[config.mk]
export PLATFORM = asap7
export DESIGN_NAME = rc4_stream_engine
export DESIGN_NICKNAME = d
export VERILOG_FILES = /design/src/rtl/rc4_stream_engine.sv
export SDC_FILE = /design/constraint.sdc
export NUM_CORES = 1
export LEC_CHECK = 0
export BUFFER_PORTS_ARGS = -buffer_cell BUFx2_ASAP7_75t_R
export CELL_PAD_IN_SITES_DETAIL_PLACEMENT = 0
export CELL_PAD_IN_SITES_GLOBAL_PLACEMENT = 1
export CORE_UTILIZATION = 51
export CORNER = BC
export DETAILED_ROUTE_END_ITERATION = 6
export PLACE_DENSITY = 0.95
export SLEW_MARGIN = 10
export SYNTH_ARGS = -nofsm -noshare
export SYNTH_HDL_FRONTEND = slang
export SYNTH_SLANG_ARGS = --single-unit
export TNS_END_PERCENT = 30
[constraint.sdc]
# times in ps, capacitances in fF
create_clock -name clk -period 850 [get_ports clk]
set_clock_uncertainty 5 [all_clocks]
set_input_delay 127.5 -clock clk [delete_from_list [all_inputs] [get_ports clk]]
set_output_delay 127.5 -clock clk [all_outputs]
set_load 2 [all_outputs]
[src/rtl/rc4_stream_engine.sv]
// RC4 keystream engine: owns the 256x8 S-box RAM port, runs init, key
// schedule and PRGA from one start pulse, streams OUT_LEN bytes out.
// Ports: clk/reset_n, start/key in, busy/done status, s_* single-port
// RAM (1-cycle read latency), ks_data/ks_valid/ks_ready keystream.
module rc4_stream_engine #(
  parameter int KEY_BYTES = 3,
  parameter int OUT_LEN   = 32
) (
  input  logic                   clk,
  input  logic                   reset_n,
  input  logic                   start,
  input  logic [KEY_BYTES*8-1:0] key,
  output logic                   busy,
  output logic                   done,
  output logic [7:0]             s_address,
  output logic [7:0]             s_data,
  output logic                   s_wren,
  output logic                   s_rden,
  input  logic [7:0]             s_q,
  output logic [7:0]             ks_data,
  output logic                   ks_valid,
  input  logic                   ks_ready
);

  localparam int KW = (KEY_BYTES > 1) ? $clog2(KEY_BYTES) : 1;

  typedef enum logic [3:0] {
    S_IDLE, S_INIT, S_INC, S_RDI, S_WTI, S_RDJ, S_WTJ,
    S_WRI, S_WRJ, S_RDF, S_WTF, S_OUT, S_DONE
  } state_t;

  state_t                 state_q, state_d;
  logic [7:0]             i_q, i_d;
  logic [7:0]             j_q, j_d;
  logic [7:0]             si_q, si_d;
  logic [7:0]             sj_q, sj_d;
  logic [KW-1:0]          kidx_q, kidx_d;
  logic [15:0]            cnt_q, cnt_d;
  logic [KEY_BYTES*8-1:0] key_q, key_d;
  logic                   prga_q, prga_d;
  logic                   busy_q, busy_d;
  logic                   done_q, done_d;
  logic [7:0]             ks_data_q, ks_data_d;
  logic                   ks_valid_q, ks_valid_d;

  logic [7:0] kbyte;
  logic [7:0] jn;

  // key byte 0 is the most significant byte of key
  always_comb begin
    kbyte = '0;
    for (int k = 0; k < KEY_BYTES; k++) begin
      if (kidx_q == KW'(k)) kbyte = key_q[(KEY_BYTES-1-k)*8 +: 8];
    end
  end

  // s_q holds S[i] during RDJ; key byte only mixes in during KSA
  always_comb jn = j_q + s_q + (prga_q ? 8'd0 : kbyte);

  always_comb begin
    state_d    = state_q;
    i_d        = i_q;
    j_d        = j_q;
    si_d       = si_q;
    sj_d       = sj_q;
    kidx_d     = kidx_q;
    cnt_d      = cnt_q;
    key_d      = key_q;
    prga_d     = prga_q;
    busy_d     = busy_q;
    done_d     = 1'b0;
    ks_data_d  = ks_data_q;
    ks_valid_d = ks_valid_q;
    unique case (state_q)
      S_IDLE: begin
        if (start) begin
          key_d   = key;
          busy_d  = 1'b1;
          i_d     = '0;
          j_d     = '0;
          cnt_d   = '0;
          prga_d  = 1'b0;
          state_d = S_INIT;
        end
      end
      S_INIT: begin
        i_d = i_q + 8'd1;
        if (i_q == 8'd255) begin
          j_d     = '0;
          kidx_d  = '0;
          state_d = S_RDI;
        end
      end
      S_INC: begin
        i_d     = i_q + 8'd1;
        state_d = S_RDI;
      end
      S_RDI: state_d = S_WTI;
      S_WTI: state_d = S_RDJ;
      S_RDJ: begin
        si_d    = s_q;
        j_d     = jn;
        state_d = S_WTJ;
      end
      S_WTJ: state_d = S_WRI;
      S_WRI: begin
        sj_d    = s_q;
        state_d = S_WRJ;
      end
      S_WRJ: begin
        if (prga_q) begin
          state_d = S_RDF;
        end else if (i_q == 8'd255) begin
          i_d     = '0;
          j_d     = '0;
          prga_d  = 1'b1;
          state_d = S_INC;
        end else begin
          i_d     = i_q + 8'd1;
          kidx_d  = (kidx_q == KW'(KEY_BYTES-1)) ? '0 : kidx_q + 1'b1;
          state_d = S_RDI;
        end
      end
      S_RDF: state_d = S_WTF;
      S_WTF: begin
        ks_data_d  = s_q;
        ks_valid_d = 1'b1;
        state_d    = S_OUT;
      end
      S_OUT: begin
        if (ks_ready) begin
          ks_valid_d = 1'b0;
          cnt_d      = cnt_q + 16'd1;
          if (cnt_q == 16'(OUT_LEN-1)) begin
            done_d  = 1'b1;
            busy_d  = 1'b0;
            state_d = S_DONE;
          end else begin
            state_d = S_INC;
          end
        end
      end
      S_DONE: state_d = S_IDLE;
      default: state_d = S_IDLE;
    endcase
  end

  // RAM port decode; forced idle while reset_n is low
  always_comb begin
    s_address = '0;
    s_data    = '0;
    s_wren    = 1'b0;
    s_rden    = 1'b0;
    if (reset_n) begin
      unique case (state_q)
        S_INIT: begin
          s_address = i_q;
          s_data    = i_q;
          s_wren    = 1'b1;
        end
        S_RDI: begin
          s_address = i_q;
          s_rden    = 1'b1;
        end
        S_RDJ: begin
          s_address = jn;
          s_rden    = 1'b1;
        end
        S_WRI: begin
          s_address = i_q;
          s_data    = s_q;
          s_wren    = 1'b1;
        end
        S_WRJ: begin
          s_address = j_q;
          s_data    = si_q;
          s_wren    = 1'b1;
        end
        S_RDF: begin
          s_address = si_q + sj_q;
          s_rden    = 1'b1;
        end
        default: ;
      endcase
    end
  end

  always_ff @(posedge clk) begin
    if (!reset_n) begin
      state_q    <= S_IDLE;
      i_q        <= '0;
      j_q        <= '0;
      si_q       <= '0;
      sj_q       <= '0;
      kidx_q     <= '0;
      cnt_q      <= '0;
      key_q      <= '0;
      prga_q     <= 1'b0;
      busy_q     <= 1'b0;
      done_q     <= 1'b0;
      ks_data_q  <= '0;
      ks_valid_q <= 1'b0;
    end else begin
      state_q    <= state_d;
      i_q        <= i_d;
      j_q        <= j_d;
      si_q       <= si_d;
      sj_q       <= sj_d;
      kidx_q     <= kidx_d;
      cnt_q      <= cnt_d;
      key_q      <= key_d;
      prga_q     <= prga_d;
      busy_q     <= busy_d;
      done_q     <= done_d;
      ks_data_q  <= ks_data_d;
      ks_valid_q <= ks_valid_d;
    end
  end

  assign busy     = busy_q;
  assign done     = done_q;
  assign ks_data  = ks_data_q;
  assign ks_valid = ks_valid_q;

endmodule

==> impl_metrics.tcl <==
set metrics [dict create \
    syn_nets 645 \
    synthDistinctLibCells 37 \
    crit_top_cell "FAx1" \
    slew-limit-headroom 0.328 \
    grt_max_degree 84 \
    cpLargestDelayFamily "adder cells" \
    h-tree-depth 3 \
    core.rowCount 45 \
    via_count 5442 \
    grt_pass1_wl_mm 2.38 \
    gp_congestion 0.563 \
    rsz0062_at_grt "false" \
    pin_count 65 \
    drive_above_1_share 0.415 \
    whs_endpoint "cnt_q[6]$_SDFFE_PN0P_" \
    io_buffer_count 64 \
    fp.coreArea_um2 148 \
    die_height_um 14.2 \
    finalSetupViolCount 0 \
    wl_m2_um 580 \
    setup_slack_ps 240 \
    fin_nets 678 \
    pre_cts_slack_ps 301 \
    path_cells "NAND2x1, NOR2x1, OA21x2, FAx1, FAx1, INVx1, MAJx2, OA221x2, AOI211x1, XNOR2x2, AO22x1, BUFx2" \
    slew_violations 0 \
    cts_tree "done" \
    max_freq_mhz 1640 \
    grt_pass1_vias 5126 \
    ys_seq_area_frac 0.344 \
    reg2reg_depth 11 \
    maxCapViolCount 0 \
    hold_depth 1 \
    die_area_um2 203 \
    overflow 0 \
    postSynthCellCount 596 \
    synth_seq_cells 90 \
    finalHoldViolCount 0 \
    grt_use_total 0.0918 \
    root_buffer "BUFx4" \
    placed_cell_area_um2 80.4 \
    avgSynthCellArea_um2 0.128 \
    holdWs_ps 33.1 \
    clock_sinks 90 \
    path_buf_inv 2 \
    netlist_area_um2 76.3 \
    yosys.area_share.simple 0.212 \
    wl_m3_um 733 \
    grt_use_m3 0.183 \
    worstPathArrival_ps 478 \
    outcome "finished clean" \
    insertedDiodeCount 0 \
    seq_area_um2 26.2 \
    cts_buffer_depth 2 \
    dieWidth_um 14.2 \
    r2r-end "j_q[7]$_SDFFE_PN0P_" \
    multi_input_area_um2 44.1 \
    critPathMaxFanout 21 \
    worstMarginPinSlew_ps 215 \
    hold_class "reg -> reg" \
    r2r_start "kidx_q[0]$_SDFFE_PN0P_" \
    fin_crit_ps 610 \
    busiest_layer "M2" \
    slowest_stage "DFFHQNx1" \
    design_area_um2 82.3 \
    pwr_density_cell_nw_per_um2 7670 \
    cp.required_ps 718 \
    fin_util 0.555 \
    clk_latency_ps 49 \
    synth_compound_area_frac 0.275 \
    async_flop_share 0 \
    start_util 0.515 \
    synth_comb_area_leader "compound AO/OA/AOI/OAI gates" \
    dp_hpwl_mm 1.10 \
    wl_m4_um 128 \
    ff2ff_setup_slack_ps 431 \
    wl_per_cell_um 2.05 \
    synth_adder_area_share 0.0416 \
    slowest_delay_ps 83 \
    clk_pin_slew_ps 20 \
    viasPerCell 7.52 \
    path_class "reg -> out" \
    n_fill_cell 798 \
    synth_xor_area_frac 0.0483 \
    peakVddDrop_v 0.00195 \
    leakage_nw 53.7 \
    cts_made_buffers 9 \
    cts_resized 0 \
    synthToLayoutAreaGrowth_pct 7.78 \
    remaining_drc_errors 0 \
    endpoint_kind "output pin" \
    crit_path_start_kind "flop" \
    firstDrtPassIters 4 \
    cts_setup_buffers 0 \
    min_period_over_period 0.718 \
    wl_mm 1.49 \
    synth_warnings 1 \
    use_m2 0.210 \
    final.setup.tns_ps 0 \
    cts_hold_buf 0 \
    drt_iter0_markers 151 \
    yosys_most_used_dff "DFFHQNx1" \
    ant_nets 0 \
    hold_path_startpoint "cnt_q[6]$_SDFFE_PN0P_" \
    grt_use_m4 0.0242 \
]
## cell type report
type | count | share of cell area
clock buffer | 13 | 0.0206
clock inverter | 3 | 0.00266
inverter | 63 | 0.0335
multi-input combinational | 401 | 0.536
sequential | 90 | 0.319
tap | 90 | 0.0319
timing repair buffer | 64 | 0.0567
## metrics by stage
stage	total power, mW	std cells
after detailed placement	0.528	708
after floorplan	0.506	596
after CTS	0.631	724
after global routing	0.650	724
final	0.631	724
after global placement	0.524	708
## state kept, by name, indices dropped and copies added (netlist names)
signal    count
busy          1
cnt_q        16
key_q        24
prga_q        1
ks_data       8
state_q       4
kidx_q        2
ks_valid      1
sj_q          8
j_q           8
si_q          8
done          1
i_q           8
## power breakdown
group / internal (mW) / switching, mW / total [mW]
combinational: 0.146 / 0.143 / 0.289
clock: 0.0523 / 0.0554 / 0.108
sequential: 0.201 / 0.0322 / 0.234
## layer usage
| metal | up-vias | share of wire |
|---|---|---|
| M2 | 2997 | 0.39 |
| M4 | 42 | 0.086 |
| M5 | 0 | 0.029 |
| M3 | 279 | 0.49 |
| M6 | 0 | 0 |
| M1 | 2124 | - |
| M7 | - | 0 |
## worst max path at each step
stage	start	to	cells after the start
after floorplan	kidx_q[0]$_SDFFE_PN0P_	s_address[7]	13
after global placement	kidx_q[0]$_SDFFE_PN0P_	s_address[7]	12
after detailed placement	kidx_q[0]$_SDFFE_PN0P_	s_address[7]	12
after CTS	kidx_q[0]$_SDFFE_PN0P_	s_address[7]	12
after global routing	kidx_q[0]$_SDFFE_PN0P_	s_address[7]	12
final	kidx_q[0]$_SDFFE_PN0P_	s_address[7]	12
## cell usage in the layout, fill, tap and decap left out, types with 2 or more instances in the layout
cell type	synthesis	final
AND5x1	5	5
BUFx2	38	65
OA222x2	7	7
AO211x2	2	2
AND3x1	23	23
BUFx12	0	3
OAI22x1	11	11
OR4x1	6	6
NOR2x1	13	13
XOR2x2	10	10
BUFx4	0	9
INVx1	63	63
OA21x2	31	31
NAND2x1	51	51
OR4x2	3	3
INVx3	0	3
AO22x1	2	2
AND4x1	6	6
FAx1	13	13
OR5x1	7	7
AO21x1	45	45
XNOR2x2	13	13
MAJx2	4	4
OAI21x1	14	14
AOI21x1	6	6
OA211x2	64	64
DFFHQNx1	90	90
OR3x1	13	13
AND2x2	30	30
OR2x2	15	15
## cells in the mapped netlist, types with 2 or more instances
cell      instances  area [um2]
DFFHQNx1         90        26.2
OA211x2          64        7.46
INVx1            63        2.76
NAND2x1          51        4.46
AO21x1           45        3.94
BUFx2            38        2.77
OA21x2           31        3.16
AND2x2           30        2.62
AND3x1           23        2.01
OR2x2            15        1.31
OAI21x1          14        1.63
FAx1             13        2.65
NOR2x1           13        1.14
OR3x1            13        1.14
XNOR2x2          13        2.08
OAI22x1          11        1.60
XOR2x2           10        1.60
OA222x2           7        1.22
OR5x1             7       0.816
AND4x1            6       0.612
AOI21x1           6       0.700
OR4x1             6       0.612
AND5x1            5       0.583
MAJx2             4       0.525
OR4x2             3       0.350
AO211x2           2       0.467
AO22x1            2       0.262
BUFx6f            2       0.292
## cell families after synthesis
kind of cell               after synthesis
AOI/OAI and AO/OA                      185
DFF                                     90
buffers and inverters                  105
and+or+nand+nor                        176
adders and majority gates               17
xor gates and xnor gates                23
(Power assumes the default switching activity.)
